--- src/rtl/tank_shot_ctrl.sv ---
// Two-player projectile controller: per-shooter launch/fly/cooldown FSM, frame-rate motion,
// axis-aligned hit detection against the opposing tank, saturating hit scores.
module tank_shot_ctrl #(
  parameter int BALL_S   = 4,
  parameter int TANK_S   = 16,
  parameter int SPEED    = 4,
  parameter int COOLDOWN = 30,
  parameter int X_MAX    = 639,
  parameter int Y_MAX    = 479
) (
  input  logic       Clk,
  input  logic       Reset,
  input  logic       frame_clk,
  input  logic       fire1,
  input  logic       fire2,
  input  logic [1:0] dir1,
  input  logic [1:0] dir2,
  input  logic [9:0] TankX1,
  input  logic [9:0] TankY1,
  input  logic [9:0] TankX2,
  input  logic [9:0] TankY2,
  output logic [9:0] BallX1,
  output logic [9:0] BallY1,
  output logic [9:0] BallX2,
  output logic [9:0] BallY2,
  output logic       ball_fire1,
  output logic       ball_fire2,
  output logic       hit1,
  output logic       hit2,
  output logic [3:0] score1,
  output logic [3:0] score2
);

  typedef enum logic [1:0] {IDLE, FLY, COOL} state_t;

  localparam logic signed [10:0] STEP  = 11'(SPEED);
  localparam logic signed [10:0] LO    = 11'(BALL_S);
  localparam logic signed [10:0] XHI   = 11'(X_MAX - BALL_S);
  localparam logic signed [10:0] YHI   = 11'(Y_MAX - BALL_S);
  localparam logic [11:0]        REACH = 12'(TANK_S / 2 + BALL_S);
  localparam logic [4:0]         CINIT = 5'(COOLDOWN);

  logic frame_d;
  logic tick;

  logic       fire   [2];
  logic [1:0] dir    [2];
  logic [9:0] tank_x [2];
  logic [9:0] tank_y [2];

  assign fire[0]   = fire1;
  assign fire[1]   = fire2;
  assign dir[0]    = dir1;
  assign dir[1]    = dir2;
  assign tank_x[0] = TankX1;
  assign tank_x[1] = TankX2;
  assign tank_y[0] = TankY1;
  assign tank_y[1] = TankY2;

  always_ff @(posedge Clk) begin
    if (Reset) frame_d <= 1'b0;
    else       frame_d <= frame_clk;
  end

  assign tick = frame_clk & ~frame_d;

  for (genvar g = 0; g < 2; g++) begin : g_shot
    localparam int O = 1 - g;

    state_t            state, state_nx;
    logic              fire_prev, fire_prev_nx;
    logic [1:0]        dir_lat, dir_lat_nx;
    logic [4:0]        cool_cnt, cool_cnt_nx;
    logic [9:0]        ball_x, ball_x_nx, ball_y, ball_y_nx;
    logic              ball_on, ball_on_nx;
    logic              strike, strike_nx;
    logic [3:0]        score, score_nx;
    logic signed [10:0] px, py, nx, ny;
    logic signed [11:0] dx, dy;
    logic [11:0]        adx, ady;
    logic               hit_det, wall_det;

    // 12-bit distance keeps |nx - tank| exact even when nx has stepped below zero
    always_comb begin
      px = $signed({1'b0, ball_x});
      py = $signed({1'b0, ball_y});
      nx = px;
      ny = py;
      case (dir_lat)
        2'd0:    ny = py - STEP;
        2'd1:    nx = px + STEP;
        2'd2:    ny = py + STEP;
        default: nx = px - STEP;
      endcase
      dx       = {nx[10], nx} - {2'b00, tank_x[O]};
      dy       = {ny[10], ny} - {2'b00, tank_y[O]};
      adx      = dx[11] ? -dx : dx;
      ady      = dy[11] ? -dy : dy;
      hit_det  = (adx < REACH) && (ady < REACH);
      wall_det = (nx < LO) || (nx > XHI) || (ny < LO) || (ny > YHI);
    end

    always_comb begin
      state_nx     = state;
      fire_prev_nx = fire_prev;
      dir_lat_nx   = dir_lat;
      cool_cnt_nx  = cool_cnt;
      ball_x_nx    = ball_x;
      ball_y_nx    = ball_y;
      ball_on_nx   = ball_on;
      strike_nx    = 1'b0;
      score_nx     = score;
      if (tick) begin
        fire_prev_nx = fire[g];
        case (state)
          IDLE: begin
            if (fire[g] && !fire_prev) begin
              state_nx   = FLY;
              ball_x_nx  = tank_x[g];
              ball_y_nx  = tank_y[g];
              dir_lat_nx = dir[g];
              ball_on_nx = 1'b1;
            end
          end
          FLY: begin
            if (hit_det) begin
              strike_nx   = 1'b1;
              score_nx    = (score == 4'd15) ? score : score + 4'd1;
              ball_on_nx  = 1'b0;
              cool_cnt_nx = CINIT;
              state_nx    = COOL;
            end else if (wall_det) begin
              ball_on_nx  = 1'b0;
              cool_cnt_nx = CINIT;
              state_nx    = COOL;
            end else begin
              ball_x_nx = nx[9:0];
              ball_y_nx = ny[9:0];
            end
          end
          COOL: begin
            cool_cnt_nx = cool_cnt - 5'd1;
            if (cool_cnt <= 5'd1) state_nx = IDLE;
          end
          default: state_nx = IDLE;
        endcase
      end
    end

    always_ff @(posedge Clk) begin
      if (Reset) begin
        state     <= IDLE;
        fire_prev <= 1'b0;
        dir_lat   <= '0;
        cool_cnt  <= '0;
        ball_x    <= '0;
        ball_y    <= '0;
        ball_on   <= 1'b0;
        strike    <= 1'b0;
        score     <= '0;
      end else begin
        state     <= state_nx;
        fire_prev <= fire_prev_nx;
        dir_lat   <= dir_lat_nx;
        cool_cnt  <= cool_cnt_nx;
        ball_x    <= ball_x_nx;
        ball_y    <= ball_y_nx;
        ball_on   <= ball_on_nx;
        strike    <= strike_nx;
        score     <= score_nx;
      end
    end
  end

  // strike is raised by the shooter, so each hit output comes from the opposing shooter
  assign BallX1     = g_shot[0].ball_x;
  assign BallY1     = g_shot[0].ball_y;
  assign BallX2     = g_shot[1].ball_x;
  assign BallY2     = g_shot[1].ball_y;
  assign ball_fire1 = g_shot[0].ball_on;
  assign ball_fire2 = g_shot[1].ball_on;
  assign hit1       = g_shot[1].strike;
  assign hit2       = g_shot[0].strike;
  assign score1     = g_shot[0].score;
  assign score2     = g_shot[1].score;

endmodule

--- config.mk ---
export PLATFORM = ihp-sg13g2
export DESIGN_NAME = tank_shot_ctrl
export DESIGN_NICKNAME = d
export VERILOG_FILES = /design/src/rtl/tank_shot_ctrl.sv
export SDC_FILE = /design/constraint.sdc
export NUM_CORES = 1
export LEC_CHECK = 0
export BUFFER_PORTS_ARGS = -buffer_cell sg13g2_buf_2
export CELL_PAD_IN_SITES_DETAIL_PLACEMENT = 1
export CELL_PAD_IN_SITES_GLOBAL_PLACEMENT = 1
export CORE_MARGIN = 20
export CORE_UTILIZATION = 48
export CTS_CLUSTER_DIAMETER = 150
export DETAILED_ROUTE_END_ITERATION = 12
export HOLD_SLACK_MARGIN = 0.02
export PLACE_DENSITY = 0.93
export SETUP_SLACK_MARGIN = 0.3
export SYNTH_ARGS = -nofsm -noshare
export SYNTH_HDL_FRONTEND = slang
export SYNTH_SLANG_ARGS = --single-unit
--- constraint.sdc ---
create_clock -name Clk -period 3.94 [get_ports Clk]
set_input_delay 0.197 -clock Clk [delete_from_list [all_inputs] [get_ports Clk]]
set_output_delay 0.197 -clock Clk [all_outputs]
set_load 0.02 [all_outputs]
--- ihp-sg13g2_excerpts/config.mk ---
# Excerpt of ihp-sg13g2/config.mk
# The design's config.mk overrides what is set with ?=.
export DONT_USE_CELLS += \
sg13g2_lgcp_1 \
sg13g2_sighold \
sg13g2_slgcp_1 \
sg13g2_dfrbp_2
export IO_PLACER_V ?= Metal2
export IO_PLACER_H ?= Metal3
export CORE_MARGIN ?= 17.5
export PLACE_DENSITY ?= 0.65
export MIN_ROUTING_LAYER    ?= Metal2
export MAX_ROUTING_LAYER    ?= Metal5
--- ihp-sg13g2_excerpts/tech.lef ---
# Excerpt of ihp-sg13g2/lef/sg13g2_tech.lef
LAYER Metal2
  TYPE ROUTING ;
  DIRECTION VERTICAL ;
  PITCH 0.48 ;
  WIDTH 0.20 ;
END Metal2
LAYER Metal3
  TYPE ROUTING ;
  DIRECTION HORIZONTAL ;
  PITCH 0.42 ;
  WIDTH 0.20 ;
END Metal3
LAYER Metal4
  TYPE ROUTING ;
  DIRECTION VERTICAL ;
  PITCH 0.48 ;
  WIDTH 0.20 ;
END Metal4
LAYER Metal5
  TYPE ROUTING ;
  DIRECTION HORIZONTAL ;
  PITCH 0.42 ;
  WIDTH 0.20 ;
END Metal5
# Excerpt of ihp-sg13g2/lef/sg13g2_stdcell.lef
SITE CoreSite
  CLASS CORE ;
  SIZE 0.48 BY 3.78 ;
END CoreSite
--- ihp-sg13g2_excerpts/setRC.tcl ---
# Excerpt of ihp-sg13g2/setRC.tcl
# kohm/um and pF/um, for estimates until the routed wires are extracted.
set_layer_rc -layer Metal2 -resistance 2.53519E-03 -capacitance 1.69121E-04
set_layer_rc -layer Metal3 -resistance 1.54329E-03 -capacitance 1.82832E-04
set_layer_rc -layer Metal4 -resistance 6.31424E-04 -capacitance 1.66454E-04
set_layer_rc -layer Metal5 -resistance 6.84051E-04 -capacitance 8.57431E-05
set_wire_rc -signal -resistance 2.07259E-03 -capacitance 1.73072E-04
set_wire_rc -clock -resistance 2.48603E-03 -capacitance 1.44812E-04
--- ihp-sg13g2_excerpts/cells.lib ---
/* Excerpt of the cell library that the flow read, with its values unchanged. Cells: for some kinds
   of gate, the type with the most total area after synthesis of the first run. Some cells of the
   worst setup path after synthesis of the first run are included. Delay tables are given for some
   arcs of that path, cut to the rows and columns near its slews and loads. Other cells, attributes
   and tables are omitted. */
/* ihp-sg13g2/lib/sg13g2_stdcell_typ_1p20V_25C.lib */
library (sg13g2_stdcell_typ_1p20V_25C) {
  delay_model : table_lookup;
  capacitive_load_unit (1,pf);
  leakage_power_unit : "1pW";
  time_unit : "1ns";
  voltage_unit : "1V";
  nom_temperature : 25;
  nom_voltage : 1.2;
  operating_conditions (sg13g2_stdcell_typ_1p20V_25C) {
    process : 1;
    temperature : 25;
    voltage : 1.2;
  }
  lu_table_template (TIMING_DELAY_7x7ds1) {
    variable_1 : input_net_transition;
    variable_2 : total_output_net_capacitance;
  }
  cell (sg13g2_a21oi_1) {
    area : 9.072;
    cell_leakage_power : 114.477;
    pin (Y) {
      direction : "output";
      function : "!((A1*A2)+B1)";
    }
    pin (A1) {
      direction : "input";
      capacitance : 0.00301392;
    }
    pin (A2) {
      direction : "input";
      capacitance : 0.00304949;
    }
    pin (B1) {
      direction : "input";
      capacitance : 0.00287829;
    }
  }
  cell (sg13g2_a21oi_2) {
    area : 14.5152;
    pin (Y) {
      direction : "output";
      function : "!((A1*A2)+B1)";
      timing () {
        related_pin : "A1";
        timing_sense : negative_unate;
        timing_type : combinational;
        cell_rise (TIMING_DELAY_7x7ds1) {
          index_1 ("0.0186, 0.0966, 0.174");
          index_2 ("0.001, 0.0468, 0.078");
          values ( \
            "0.0426892, 0.17852, 0.269002", \
            "0.0672979, 0.210893, 0.301835", \
            "0.0802396, 0.238021, 0.330107" \
          );
        }
      }
    }
    pin (A1) {
      direction : "input";
      capacitance : 0.00581304;
    }
    pin (A2) {
      direction : "input";
      capacitance : 0.00608028;
    }
    pin (B1) {
      direction : "input";
      capacitance : 0.00564011;
    }
  }
  cell (sg13g2_and2_1) {
    area : 9.072;
    pin (X) {
      direction : "output";
      function : "(A*B)";
      timing () {
        related_pin : "B";
        timing_sense : positive_unate;
        timing_type : combinational;
        cell_rise (TIMING_DELAY_7x7ds1) {
          index_1 ("0.0186, 0.0966");
          index_2 ("0.001, 0.0234");
          values ( \
            "0.0708644, 0.139707", \
            "0.101782, 0.171414" \
          );
        }
      }
    }
    pin (A) {
      direction : "input";
      capacitance : 0.00254256;
    }
    pin (B) {
      direction : "input";
      capacitance : 0.00253612;
    }
  }
  cell (sg13g2_buf_16) {
    area : 45.36;
    pin (X) {
      direction : "output";
      function : "A";
      timing () {
        related_pin : "A";
        timing_sense : positive_unate;
        timing_type : combinational;
        cell_rise (TIMING_DELAY_7x7ds1) {
          index_1 ("0.0966, 0.174");
          index_2 ("0.001, 0.3744, 0.624");
          values ( \
            "0.09361, 0.168776, 0.212744", \
            "0.118026, 0.195208, 0.238981" \
          );
        }
      }
    }
    pin (A) {
      direction : "input";
      capacitance : 0.0170499;
    }
  }
  cell (sg13g2_dfrbpq_1) {
    area : 48.9888;
    cell_leakage_power : 510.516;
    pin (Q) {
      direction : "output";
      function : "IQ";
      timing () {
        related_pin : "CLK";
        timing_sense : non_unate;
        timing_type : rising_edge;
        cell_rise (TIMING_DELAY_7x7ds1) {
          index_1 ("0.0186, 0.0966");
          index_2 ("0.0234, 0.039, 0.0648");
          values ( \
            "0.221556, 0.264872, 0.336742", \
            "0.259702, 0.303134, 0.374646" \
          );
        }
      }
    }
    pin (CLK) {
      direction : "input";
      capacitance : 0.00276968;
    }
    pin (D) {
      direction : "input";
      capacitance : 0.00141962;
    }
    pin (RESET_B) {
      direction : "input";
      capacitance : 0.00508666;
    }
    ff (IQ,IQN) {
      clear : "RESET_B'";
      clocked_on : "CLK";
      next_state : "D";
    }
  }
  cell (sg13g2_nand2_1) {
    area : 7.2576;
    cell_leakage_power : 81.2456;
    pin (Y) {
      direction : "output";
      function : "!(A*B)";
    }
    pin (A) {
      direction : "input";
      capacitance : 0.00288593;
    }
    pin (B) {
      direction : "input";
      capacitance : 0.00297812;
    }
  }
  cell (sg13g2_nor4_2) {
    area : 21.7728;
    pin (Y) {
      direction : "output";
      function : "!(A+B+C+D)";
      timing () {
        related_pin : "A";
        timing_sense : negative_unate;
        timing_type : combinational;
        cell_rise (TIMING_DELAY_7x7ds1) {
          index_1 ("0.0186, 0.0966");
          index_2 ("0.001, 0.0468");
          values ( \
            "0.111204, 0.386114", \
            "0.13666, 0.41212" \
          );
        }
      }
    }
    pin (A) {
      direction : "input";
      capacitance : 0.00575888;
    }
    pin (B) {
      direction : "input";
      capacitance : 0.00571716;
    }
    pin (C) {
      direction : "input";
      capacitance : 0.00567206;
    }
    pin (D) {
      direction : "input";
      capacitance : 0.00553397;
    }
  }
  cell (sg13g2_o21ai_1) {
    area : 9.072;
    cell_leakage_power : 126.64;
    pin (Y) {
      direction : "output";
      function : "!((A1+A2)*B1)";
      timing () {
        related_pin : "A2";
        timing_sense : negative_unate;
        timing_type : combinational;
        cell_rise (TIMING_DELAY_7x7ds1) {
          index_1 ("0.0186, 0.0966");
          index_2 ("0.001, 0.0234");
          values ( \
            "0.0584838, 0.216364", \
            "0.0878974, 0.251992" \
          );
        }
      }
    }
    pin (A1) {
      direction : "input";
      capacitance : 0.00337155;
    }
    pin (A2) {
      direction : "input";
      capacitance : 0.0033406;
    }
    pin (B1) {
      direction : "input";
      capacitance : 0.00320963;
    }
  }
  cell (sg13g2_or3_1) {
    area : 12.7008;
    pin (X) {
      direction : "output";
      function : "(A+B+C)";
      timing () {
        related_pin : "C";
        timing_sense : positive_unate;
        timing_type : combinational;
        cell_fall (TIMING_DELAY_7x7ds1) {
          index_1 ("0.0186, 0.0966, 0.174");
          index_2 ("0.001, 0.0234");
          values ( \
            "0.11264, 0.18736", \
            "0.141305, 0.216676", \
            "0.164365, 0.241043" \
          );
        }
      }
    }
    pin (A) {
      direction : "input";
      capacitance : 0.00259423;
    }
    pin (B) {
      direction : "input";
      capacitance : 0.00252763;
    }
    pin (C) {
      direction : "input";
      capacitance : 0.00240308;
    }
  }
}
Yosys cells after proc, flatten, opt, wreduce, memory -nomap -nowiden
Index checks and enable logic that the tools add are counted.
{ "totals": {"reg_bits": 73, "input_bits": 49} }
{ "classes": {"n_addsub": 20, "n_lt_le_gt_ge": 14, "eq_ne": 20, "n_mux": 50, "bitwise_logic": 7, "n_reduce_logical": 36} }
{ "ops": {"columns": ["cell", "n"], "rows": [
  ["two-way mux 10 bit", 12],
  ["case mux 11 bit (2 select lines)", 4],
  ["case mux 10 bit (2 select lines)", 4],
  ["< comparator 12 x 4 -> 1 bit (second input constant)", 4],
  ["two-way mux 12 bit", 4],
  ["negation 12 bit", 4],
  ["subtractor 11 x 11 -> 12 bit", 4],
  ["adder 10 x 3 -> 11 bit (second input constant)", 4],
  ["< comparator 11 x 4 -> 1 bit (second input constant)", 4],
  ["subtractor 10 x 3 -> 11 bit (second input constant)", 4],
  ["AND reduction 4 bit", 6],
  ["greater-than comparator 11 x 10 -> 1 bit (second input constant)", 2],
  ["greater-than comparator 11 bit (second input constant)", 2],
  ["two-way mux 5 bit", 4],
  ["case mux 5 bit (2 select lines)", 2],
  ["two-way mux 2 bit", 8],
  ["!= test 2 bit (second input constant)", 8],
  ["case mux 2 bit (3 select lines)", 2],
  ["AND reduction 3 bit", 4],
  ["less-or-equal comparator 5 x 1 -> 1 bit (second input constant)", 2],
  ["AND reduction 5 bit", 2],
  ["subtractor 5 x 1 -> 5 bit (second input constant)", 2],
  ["adder 4 x 1 -> 4 bit (second input constant)", 2],
  ["== test 2 x 1 -> 1 bit (second input constant)", 4],
  ["other kinds (14)", 49]
]} }

Longest topological paths before layout
Gate-level depths: netlist of the first run.
{ "depth": {"ltp_word": 10, "mapped_depth": 25, "ltp_nobuf": 14} }

Least setup slack after synthesis of the first run
Ideal clock, no wire load.
{ "synth_timing": {"path_type": "reg-to-reg", "start": "register g_shot[0].ball_y[3] (netlist: BallY1[3])", "end": "register g_shot[0].ball_y[7] (netlist: BallY1[7])", "setup_ns": 0.125, "t_arrival_ns": 2.735, "path_slack_ns": 1.080, "stages_incl_launch_ff": 26, "path_buffers": 11, "synth_period_minus_slack_ns": 2.860, "cell_sequence": "dfrbpq_1 buf_16 and2_1 buf_1 a21o_1 buf_4 xnor2_1 buf_4 a21o_1 buf_4 o21ai_1 buf_2 a221oi_1 buf_4 or3_1 buf_4 a221oi_1 and4_1 a221oi_1 nor4_2 buf_8 a221oi_1 buf_8 buf_16 nand2b_1 a21oi_2"} }
{ "synth_between": {"elab_chain_cells": 9} }
{ "synth_lines": {"columns": ["element", "line_no", "source"], "rows": [
  ["start, declared", "74", "logic [9:0] ball_x, ball_x_nx, ball_y, ball_y_nx;"],
  ["start signal, assigned", "167", "ball_y <= ball_y_nx;"],
  ["adder 10 x 3 -> 11 bit or subtractor 10 x 3 -> 11 bit (tied branches)", "92, 90", null],
  ["case mux 11 bit (2 select lines) *", "89", "case (dir_lat)"],
  ["subtractor 11 x 11 -> 12 bit", "96", "dy = {ny[10], ny} - {2'b00, tank_y[O]};"],
  ["negation 12 bit", "98", "ady = dy[11] ? -dy : dy;"],
  ["two-way mux 12 bit", "98", null],
  ["< comparator 12 x 4 -> 1 bit", "99", "hit_det = (adx < REACH) && (ady < REACH);"],
  ["logical AND 1 bit", "99", null],
  ["!= test 2 bit (no line)", null, null],
  ["AND reduction 5 bit (no line)", null, null]
]} }
Every way passes the cells marked *; elsewhere a longest branch is shown, timed or not. The select of a mux whose other input is x is not followed.
A chain may end at the register's enable or synchronous reset.

Worst setup path after layout of the first run
{ "layout_timing": {"start": "register g_shot[0].dir_lat[1]", "end": "register g_shot[0].cool_cnt[2]"} }
{ "layout_between": {"elab_chain_cells": 10} }
{ "layout_lines": {"columns": ["element", "line_no", "source"], "rows": [
  ["start, declared", "72", "logic [1:0] dir_lat, dir_lat_nx;"],
  ["start signal, assigned", "164", "dir_lat <= dir_lat_nx;"],
  ["== test 2 bit or logical NOT 2 bit (tied branches)", "89", null],
  ["OR reduction 2 bit (no line)", null, null],
  ["case mux 11 bit (2 select lines)", "89", null],
  ["subtractor 11 x 11 -> 12 bit", "95", "dx = {nx[10], nx} - {2'b00, tank_x[O]};"],
  ["negation 12 bit", "97", "adx = dx[11] ? -dx : dx;"],
  ["two-way mux 12 bit", "97", null],
  ["< comparator 12 x 4 -> 1 bit", "99", null],
  ["logical AND 1 bit", "99", null],
  ["!= test 3 bit (no line) or two-way mux 5 bit (tied branches)", null, null],
  ["AND reduction 3 bit (no line) or case mux 5 bit (2 select lines) (tied branches)", null, null],
  ["end signal, assigned", "165", "cool_cnt <= cool_cnt_nx;"],
  ["end, declared", "73", "logic [4:0] cool_cnt, cool_cnt_nx;"]
]} }
Parallel ways exist; a longest one is shown, timed or not.

Cells and area after synthesis of the first run, for the excerpt's cell types
{ "synth_cell_usage": {"columns": ["cell_type", "n", "total_area_um2"], "rows": [
  ["dfrbpq_1", 73, 3576.2],
  ["a21oi_1", 145, 1315.4],
  ["nand2_1", 154, 1117.7],
  ["o21ai_1", 121, 1097.7],
  ["and2_1", 38, 344.7],
  ["buf_16", 6, 272.2],
  ["or3_1", 17, 215.9],
  ["a21oi_2", 11, 159.7],
  ["nor4_2", 6, 130.6],
  ["types not in the excerpt (34)", 1100, 11529.0],
  ["all cells", 1671, 19759.2]
]} }

Slew, load and delay along the worst setup path after synthesis of the first run
Ideal clock, no wire load.
{ "synth_launch": {"path_type": "reg-to-reg", "launch_clock_arrival_ns": 0.0000} }
{ "synth_arcs": {"columns": ["cell_type", "arc", "edge_in_out", "input_slew_ns", "load_pF", "cell_delay_ns", "out_arrival_ns"], "rows": [
  ["dfrbpq_1", "CLK -> Q", "rise -> rise", 0.0000, 0.0373, 0.2511, 0.2511],
  ["buf_16", "A -> X", "rise -> rise", 0.1589, 0.0365, 0.1206, 0.3717],
  ["and2_1", "B -> X", "rise -> rise", 0.0297, 0.0023, 0.0792, 0.4509],
  ["buf_1", "A -> X", "rise -> rise", 0.0241, 0.0121, 0.0846, 0.5355],
  ["a21o_1", "A2 -> X", "rise -> rise", 0.0590, 0.0039, 0.1109, 0.6464],
  ["buf_4", "A -> X", "rise -> rise", 0.0345, 0.0141, 0.0901, 0.7366],
  ["xnor2_1", "B -> Y", "rise -> fall", 0.0322, 0.0036, 0.0573, 0.7938],
  ["buf_4", "A -> X", "fall -> fall", 0.0446, 0.0226, 0.0900, 0.8838],
  ["a21o_1", "A2 -> X", "fall -> fall", 0.0329, 0.0036, 0.1136, 0.9974],
  ["buf_4", "A -> X", "fall -> fall", 0.0301, 0.0178, 0.0796, 1.0770],
  ["o21ai_1", "A2 -> Y", "fall -> rise", 0.0290, 0.0027, 0.0742, 1.1512],
  ["buf_2", "A -> X", "rise -> rise", 0.0648, 0.0147, 0.0994, 1.2506],
  ["[... 2 more ...]", null, null, null, null, null, null],
  ["or3_1", "C -> X", "fall -> fall", 0.0272, 0.0036, 0.1243, 1.5443],
  ["buf_4", "A -> X", "fall -> fall", 0.0360, 0.0088, 0.0762, 1.6204],
  ["a221oi_1", "A2 -> Y", "fall -> rise", 0.0226, 0.0051, 0.1565, 1.7770],
  ["and4_1", "B -> X", "rise -> rise", 0.1329, 0.0029, 0.1753, 1.9523],
  ["a221oi_1", "B1 -> Y", "rise -> fall", 0.0400, 0.0058, 0.0754, 2.0277],
  ["nor4_2", "A -> Y", "fall -> rise", 0.0818, 0.0087, 0.1782, 2.2059],
  ["buf_8", "A -> X", "rise -> rise", 0.1371, 0.0228, 0.1153, 2.3212],
  ["a221oi_1", "B1 -> Y", "rise -> fall", 0.0304, 0.0084, 0.0824, 2.4036],
  ["buf_8", "A -> X", "fall -> fall", 0.0971, 0.0404, 0.1145, 2.5181],
  ["buf_16", "A -> X", "fall -> fall", 0.0330, 0.0274, 0.0747, 2.5928],
  ["nand2b_1", "A_N -> Y", "fall -> fall", 0.0216, 0.0059, 0.0848, 2.6775],
  ["a21oi_2", "A1 -> Y", "fall -> rise", 0.0618, 0.0014, 0.0576, 2.7351]
]} }
{ "synth_path_end": {"t_arrival_ns": 2.7351, "t_required_ns": 3.8154, "path_slack_ns": 1.0802} }

==> impl_metrics.yaml, run 1 <==
critical_path:
  critPathSlowestCell: "nor4_1"
  slowest_delay_ns: 0.29
  critical_path_required_ns: 4.11
  r2r_slack_ns: 0.45
  worstSetupPathType: "reg -> reg"
  cp_max_fo: 8
  cp.arrival_ns: 3.66
  cp-end-kind: "flip-flop"
  startpoint_type: "flip-flop"
  path_cells: "buf_1, nor2b_1, a21o_1, xnor2_1, a21o_1, o21ai_1, buf_2, a21oi_1, nor4_1, or2_1, a22oi_1, or4_1, nor4_2, buf_1, or2_1, nand3_1, a221oi_1"
clocking:
  h-tree-depth: 4
  cts.path.max_buffers: 2
  clkLatencyLatePin_ns: 0.31
  cts-root-buf: "buf_8"
  cts_hold_buf: 0
  cts_buffers: 17
  cts_tree: "done"
  clk_pin_slew_ns: 0.03
  clock_sinks: 73
logic_synthesis:
  synth_top_area_share: 0.181
  ys_warn_count: 1
  synth_top_cells_by_area: "dfrbpq_1, a21oi_1, nand2_1"
  synth_cells: 1671
  synth.ff_latch_count: 73
  synth.avg_cell_area_um2: 11.8
  yosysTopAreaCell: "dfrbpq_1"
  synth_area_um2: 19800
  synthFlopType: "dfrbpq_1"
  synth-seq-area-share: 0.181
  ys_types: 43
die:
  tapCellCount: 0
  fp.dieArea_um2: 59000
  die_w_um: 243
  initial_core_util: 0.496
  core_um2: 39800
  design.portCount: 101
  dieHeight_um: 243
  rows: 52
detailed_routing:
  drt_iter0_drc: 1051
  wl_per_cell_um: 31.4
  dr.pass1.iters: 5
  via_per_inst: 7.03
  postRouteAntennaNets: 0
  drc: 0
  via_count: 12445
  wl_um: 55700
sta:
  tns_ns: 0
  skew_ns: 0.0140
  rsz0062_at_grt: "true"
  setup_viol: 0
  slew_headroom: 0.757
  drv_fanout: 1
  fin_crit_sh: 0.885
  max_freq_mhz: 287
  fin_crit_ns: 3.49
  tightest_slew_ns: 0.608
  setup_ws_ns: 0.455
  hold_viol: 0
  final_max_slew_viol_count: 0
run_status:
  violations: "max-fanout violations"
  status: "finished, violations left"
placed_design:
  dp_hpwl_um: 43600
  pre_cts_slack_ns: 0.225
  port_buffers: 100
  place_area_um2: 19100
  gp_congestion: 0.544
power:
  power_frac_clock: 0.256
  power_density_nw_per_um2: 172
  p_total_w: 0.00350
  netSwitchingFraction: 0.358
  p_leak_nw: 1090
  p_sw_w: 0.00125
  combPwrFrac: 0.427
  irDropWorstVdd_uv: 4890
  power_frac_seq: 0.317
  p_int_w: 0.00225
global_route:
  overflow: 0
  grt_pass1_wl_um: 83900
  antenna_found_initial: 0
  grtUsageTotal: 0.121
  grt_pass1_vias: 12069
  grt_max_degree: 17
final_layout:
  layout_commonest_cell: "nand2_1"
  final_area_um2: 20400
  nets: 1815
  drive_gt1_frac: 0.0966
  diodes: 0
  syn_to_final_growth_pct: 3.02
  final_cell_mix: "nand2_1, nor2_1, a21oi_1"
worst_hold_path:
  min_path_type: "in -> reg"
flow_run:
  cap_violations: 0
==> power by group through the flow <==
stage | Combinational [W] | Sequential, W | Clock (W)
after floorplan | 0.00118 | 0.00111 | 0
after global placement | 0.00131 | 0.00112 | 0
after detailed placement | 0.00138 | 0.00112 | 0
after CTS | 0.00141 | 0.00111 | 0.000902
after global routing | 0.00163 | 0.00112 | 0.000936
final | 0.00150 | 0.00111 | 0.000896
==> area by class of cell <==
cell class / count / area, µm²
Fill cell: 3119 / 19500
Clock buffer: 17 / 749
Inverter: 70 / 388
Multi-Input combinational cell: 1279 / 13000
Clock inverter: 7 / 38.1
Timing Repair Buffer: 252 / 2040
Tie cell: 73 / 530
Sequential cell: 73 / 3580
==> registers in the layout, summed over array words and instances, names as in the netlist, 2 cells and up <==
name              count
BallX2               10
g_shot.cool_cnt      10
BallY2               10
BallX1               10
score1                4
g_shot.dir_lat        4
g_shot.fire_prev      2
BallY1               10
g_shot.state          4
score2                4
==> through the flow <==
step / hold slack (ns) / std cells / utilization
finish: 0.0681 / 1771 / 0.511
global placement: 0.289 / 1695 / 0.480
floorplan: 0.275 / 1743 / -
CTS: 0.0464 / 1727 / 0.502
global route: 0.0405 / 1771 / 0.511
detailed placement: 0.300 / 1695 / 0.480
==> timing repair <==
action,4_1_cts,5_1_grt
setup buffers,8,44
pin swaps,2,18
resized for setup,1,5
setup endpoints to repair,21,53
==> path summary, 6_finish.rpt <==
kind                         start  cells past startpoint                     to
max           g_shot[0].dir_lat[1]                     17  g_shot[0].cool_cnt[2]
min reg2reg  g_shot[0].cool_cnt[4]                      2  g_shot[0].cool_cnt[4]
max reg2reg   g_shot[0].dir_lat[1]                     17  g_shot[0].cool_cnt[2]
min                          Reset                      2              BallX1[1]
==> cells by family (layout without fill, tap and decap cells) <==
family                 after synthesis  in the layout  share of synthesized area
AO/OA/AOI/OAI                      434            434                      0.233
buffers and inverters              318            346                      0.161
other                                1             73                   0.000367
flip-flops                          73             73                      0.181
XOR/XNOR                            79             79                     0.0580
AND/OR/NAND/NOR                    742            742                      0.345
multiplexers                        24             24                     0.0220
==> synthesized netlist by cell type, drive strengths merged, types with 48 or more instances <==
master / number
buf: 247
a21oi: 156
nand2: 155
nor2: 151
o21ai: 121
dfrbpq: 73
inv: 70
nor3: 67
nand3: 64
a21o: 62
a221oi: 56
xnor2: 53
nor2b: 48
==> critical path, delay by kind of cell (launching register included) <==
kind,cells,cell delay (ns)
simple gates,7,1.39
compound gates,6,0.99
buf+inv,3,0.55
flops,1,0.23
xor+xnor,1,0.20
==> metal layers <==
| metal | wire (µm) | vias to the layer above | share of wire | track usage |
|---|---|---|---|---|
| Metal1 | - | 5951 | - | - |
| Metal2 | 27600 | 5893 | 0.50 | 0.306 |
| Metal3 | 23600 | 593 | 0.42 | 0.182 |
| Metal4 | 4480 | 8 | 0.080 | 0.0117 |
| Metal5 | 18 | - | 0.00032 | 0 |
No activity file was read; power rests on OpenSTA's default activity.
==> inputs of run 2 (changes only) <==
==> config.mk (replaced) <==
export PLATFORM = ihp-sg13g2
export DESIGN_NAME = tank_shot_ctrl
export DESIGN_NICKNAME = d
export VERILOG_FILES = /design/src/rtl/tank_shot_ctrl.sv
export SDC_FILE = /design/constraint.sdc
export NUM_CORES = 1
export LEC_CHECK = 0
export CELL_PAD_IN_SITES_DETAIL_PLACEMENT = 1
export CELL_PAD_IN_SITES_GLOBAL_PLACEMENT = 1
export CORE_MARGIN = 20
export CORE_UTILIZATION = 50
export CTS_CLUSTER_DIAMETER = 150
export DETAILED_ROUTE_END_ITERATION = 12
export DONT_BUFFER_PORTS = 1
export HOLD_SLACK_MARGIN = 0.02
export PLACE_DENSITY = 0.92
export SETUP_SLACK_MARGIN = 0.3
export SYNTH_ARGS = -nofsm -noshare
export SYNTH_HDL_FRONTEND = slang
export SYNTH_SLANG_ARGS = --single-unit
export TNS_END_PERCENT = 5
==> impl_metrics.yaml, run 2 (same netlist as run 1, synthesis figures left out) <==
run_status:
  status: "finished, violations left"
  violations: "max-fanout violations"
clocking:
  clkLatencyLatePin_ns: 0.30
  clk_pin_slew_ns: 0.03
  cts_tree: "done"
  h-tree-depth: 4
  cts.path.max_buffers: 2
  cts-root-buf: "buf_8"
  cts_buffers: 17
  clock_sinks: 73
final_layout:
  final_cell_mix: "nand2_1, nor2_1, a21oi_1"
  final_area_um2: 19600
  drive_gt1_frac: 0.0370
  diodes: 0
  nets: 1719
  nFillCells: 2965
  layout_commonest_cell: "nand2_1"
  syn_to_final_growth_pct: -0.579
die:
  core_um2: 38200
  die_w_um: 239
  tapCellCount: 0
  design.portCount: 101
  rows: 51
  dieHeight_um: 239
  fp.dieArea_um2: 57000
  initial_core_util: 0.517
sta:
  max_freq_mhz: 286
  rsz0062_at_grt: "true"
  setup_viol: 0
  skew_ns: 0.0142
  slew_headroom: 0.728
  tightest_slew_ns: 0.681
  hold_viol: 0
  drv_fanout: 1
  setup_ws_ns: 0.443
  whs_ns: 0.0533
  fin_crit_ns: 3.50
  fin_crit_sh: 0.887
  tns_ns: 0
  final_max_slew_viol_count: 0
detailed_routing:
  drc: 0
  wl_metal4_um: 3840
  via_count: 12328
  postRouteAntennaNets: 0
  via_per_inst: 7.36
  wl_per_cell_um: 32.6
  drt-metal2-wl_um: 26800
  drt_iter0_drc: 1072
  wl_um: 54600
  wl_metal3_um: 23900
  dr.pass1.iters: 5
power:
  combPwrFrac: 0.413
  p_sw_w: 0.00121
  power_frac_clock: 0.260
  irDropWorstVdd_uv: 3120
  p_int_w: 0.00223
  netSwitchingFraction: 0.352
  p_leak_nw: 1040
  power_density_nw_per_um2: 175
  power_frac_seq: 0.327
critical_path:
  startpoint_type: "flip-flop"
  cp.arrival_ns: 3.68
  cp_max_fo: 8
  critical_path_required_ns: 4.12
  cp-end-kind: "flip-flop"
  rr_worst_depth: 17
  worstSetupPathType: "reg -> reg"
global_route:
  grt_pass1_wl_um: 81400
  grtUsageTotal: 0.119
  grt_max_degree: 37
  antenna_found_initial: 0
  grt_pass1_vias: 11573
  overflow: 0
placed_design:
  place_area_um2: 18100
  dp_hpwl_um: 41500
  port_buffers: 0
  pre_cts_slack_ns: 0.228
  gp_congestion: 0.552
flow_run:
  cap_violations: 0
worst_hold_path:
  min_path_type: "in -> reg"
  holdPathStages: 2
==> run 2: cell types whose count changed in the layout (fill, tap and decap cells not counted), sizes merged <==
cell and delta:
dlygate4sd3 +23, buf -119
==> run 2: worst max-delay path: stages (launching register included) <==
cell,delay [ns]
dfrbpq_1,0.31
buf_2,0.21
and2_1,0.13
a22oi_1,0.14
nand2b_2,0.19
xor2_1,0.18
a221oi_1,0.30
buf_1,0.14
nor3_1,0.05
a21oi_2,0.14
nand3_1,0.22
buf_1,0.13
o21ai_1,0.11
nand2b_1,0.12
and4_1,0.28
nand3_1,0.42
a21oi_1,0.19
a21o_1,0.11
==> run 2: per-layer routing <==
layer   vias up  track usage  share of wire
Metal1     5750            -              -
Metal2     5931        0.301           0.49
Metal3      640        0.186           0.44
Metal4        7      0.00258          0.070
Metal5        -            0         0.0012
==> run 2: layout make-up <==
type                       instances  area [µm²]  area share
sequential                        73        3580       0.182
tie                               73         530      0.0270
clock buffer                      17         749      0.0381
clock inverter                     7        38.1     0.00194
timing repair buffer             156        1360      0.0693
inverter                          70         388      0.0198
multi-input combinational       1279       13000       0.662
==> run 2: what timing repair did <==
item / CTS / global route
setup endpoints to repair: 11 / 42
pin swaps: 1 / 15
hold endpoints to repair: 38 / 0
setup buffers: 3 / 42
hold buffers: 23 / 0
gates resized for setup: 0 / 6
==> run 2: path summary, 6_finish.rpt <==
| kind | startpoint | slack [ns] | endpoint |
|---|---|---|---|
| worst min-delay path | TankX1[8] | 0.05 | BallX1[8] |
| worst max-delay path | BallX2[4] | 0.44 | BallY2[4] |
| worst min register to register | g_shot[1].fire_prev | 0.31 | g_shot[1].fire_prev |
| worst max register to register | BallX2[4] | 0.44 | BallY2[4] |
==> run 2: power by group through the flow <==
stage	Clock [W]	Sequential (W)	Combinational [W]
floorplan	0	0.00111	0.00118
global route	0.000925	0.00113	0.00155
finish	0.000896	0.00112	0.00142
global placement	0	0.00113	0.00123
CTS	0.000898	0.00112	0.00134
detailed placement	0	0.00113	0.00129
==> run 2: per-stage QoR <==
step | util | instances | total power [W]
final | 0.514 | 1675 | 0.00344
after global routing | 0.514 | 1675 | 0.00360
after CTS | 0.505 | 1628 | 0.00336
after detailed placement | 0.473 | 1578 | 0.00242
after global placement | 0.473 | 1578 | 0.00237
after floorplan | - | 1743 | 0.00229
==> inputs of run 3 (changes only) <==
--- a/config.mk
+++ b/config.mk
@@ -13,7 +13,7 @@
 export DETAILED_ROUTE_END_ITERATION = 12
 export DONT_BUFFER_PORTS = 1
 export HOLD_SLACK_MARGIN = 0.02
-export PLACE_DENSITY = 0.92
+export PLACE_DENSITY_LB_ADDON = 0.3
 export SETUP_SLACK_MARGIN = 0.3
 export SYNTH_ARGS = -nofsm -noshare
 export SYNTH_HDL_FRONTEND = slang
==> impl_metrics.yaml, run 3 (same netlist as run 1, synthesis figures left out) <==
run_status:
  status: "finished, violations left"
  violations: "max-fanout violations"
power:
  p_leak_nw: 1070
  combPwrFrac: 0.406
  power_density_nw_per_um2: 173
  power_frac_clock: 0.262
  power_frac_seq: 0.332
  netSwitchingFraction: 0.344
  p_total_w: 0.00338
  irDropWorstVdd_uv: 4170
  p_sw_w: 0.00116
  p_int_w: 0.00222
die:
  tapCellCount: 0
  dieHeight_um: 239
  design.portCount: 101
  core_um2: 38200
  fp.dieArea_um2: 57000
  die_w_um: 239
  rows: 51
  initial_core_util: 0.517
final_layout:
  diodes: 0
  drive_gt1_frac: 0.0349
  final_cell_mix: "nand2_1, nor2_1, a21oi_1"
  layout_commonest_cell: "nand2_1"
  nets: 1705
  syn_to_final_growth_pct: -1.30
critical_path:
  startpoint_type: "flip-flop"
  critical_path_required_ns: 4.10
  cp-end-kind: "flip-flop"
  rr_worst_depth: 18
  cp-startpoint: "g_shot[1].dir_lat[1]"
  worstReg2RegEnd: "g_shot[1].cool_cnt[1]"
  cp.arrival_ns: 3.63
  cp_max_fo: 8
  r2r_slack_ns: 0.47
  reg2reg_from: "g_shot[1].dir_lat[1]"
  worstSetupPathType: "reg -> reg"
flow_run:
  cap_violations: 0
clocking:
  cts-root-buf: "buf_8"
  clk_pin_slew_ns: 0.03
  cts_buffers: 17
  cts_tree: "done"
  cts.path.max_buffers: 2
  clkLatencyLatePin_ns: 0.30
  h-tree-depth: 4
  clock_sinks: 73
worst_hold_path:
  hp-start: "Reset"
  holdPathStages: 2
  holdPathEnd: "g_shot[1].cool_cnt[0]"
  min_path_type: "in -> reg"
detailed_routing:
  wl_um: 52200
  drt_iter0_drc: 811
  postRouteAntennaNets: 0
  drc: 0
  via_per_inst: 6.95
  via_count: 11548
  wl_per_cell_um: 31.4
  dr.pass1.iters: 5
sta:
  hold_viol: 0
  fin_crit_ns: 3.47
  max_freq_mhz: 288
  slew_headroom: 0.753
  skew_ns: 0.00988
  drv_fanout: 1
  setup_ws_ns: 0.468
  tns_ns: 0
  tightest_slew_ns: 0.618
  setup_viol: 0
  final_max_slew_viol_count: 0
  fin_crit_sh: 0.881
  rsz0062_at_grt: "true"
global_route:
  grt_max_degree: 38
  grtUsageTotal: 0.117
  grt_pass1_wl_um: 78900
  grt_pass1_vias: 11319
  antenna_found_initial: 0
  overflow: 0
placed_design:
  port_buffers: 0
  pre_cts_slack_ns: 0.311
  dp_hpwl_um: 41200
  gp_congestion: 0.561
-- run 3: cell count changes in the layout (fill, tap and decap cells not counted), sizes merged --
cell and change:
dlygate4sd3 -5, buf -9
-- run 3: worst max-delay path by stage --
stage | endpoint | slack [ns] | depth (start not counted)
3_3_place_gp | BallY2[3] | 0.41 | 17
6_report | g_shot[1].cool_cnt[1] | 0.47 | 18
2_1_floorplan | BallY1[7] | 1.08 | 25
5_1_grt | BallX2[6] | 0.20 | 17
4_1_cts | BallX2[8] | 0.30 | 17
3_5_place_dp | BallX2[8] | 0.31 | 18
-- run 3: layout make-up --
cell class                      instances  area (µm²)
Inverter                               70         388
Fill cell                            2929       18700
Timing Repair Buffer                  142        1220
Clock buffer                           17         749
Clock inverter                          7        38.1
Tie cell                               73         530
Sequential cell                        73        3580
Multi-Input combinational cell       1279       13000
-- run 3: power by group through the flow --
stage | Clock, W | Sequential [W] | Combinational, W
floorplan | 0 | 0.00111 | 0.00118
global placement | 0 | 0.00113 | 0.00126
detailed placement | 0 | 0.00113 | 0.00130
CTS | 0.000895 | 0.00112 | 0.00132
global route | 0.000920 | 0.00113 | 0.00151
finish | 0.000885 | 0.00112 | 0.00137
-- run 3: metal layers --
layer / track usage / vias up / wire length [µm]
Metal1: - / 5719 / -
Metal2: 0.286 / 5477 / 26100
Metal3: 0.189 / 346 / 23800
Metal4: 0.00197 / 6 / 2230
Metal5: 0 / - / 21
-- run 3: timing repair --
item                                    CTS  global route
pin swaps                                 2             8
hold buffers                             18             0
hold endpoints to repair                 40             0
setup buffers                             3            21
endpoints found under the setup margin    8            34
resized for setup                         0             2
-- run 3: per-stage QoR --
stage          area, µm²  utilization  std cells  hold slack, ns
2_1_floorplan      20300            -       1743           0.275
6_report           19500        0.510       1661          0.0374
5_1_grt            19500        0.510       1661          0.0290
3_5_place_dp       18200        0.476       1589           0.275
3_3_place_gp       18200        0.476       1589           0.277
4_1_cts            19300        0.505       1634          0.0275
-- run 3: worst max-delay path, stage by stage (launching register included) --
cell      delay (ns)
dfrbpq_1        0.20
buf_1           0.15
buf_2           0.17
nand3b_1        0.18
nor3_1          0.26
mux2_1          0.24
xor2_1          0.24
a21o_1          0.21
nor3_1          0.07
a22oi_1         0.15
nand3_1         0.22
buf_1           0.13
o21ai_1         0.11
nand2b_1        0.10
and4_1          0.28
a21oi_2         0.11
buf_1           0.16
or2_1           0.20
a221oi_1        0.15
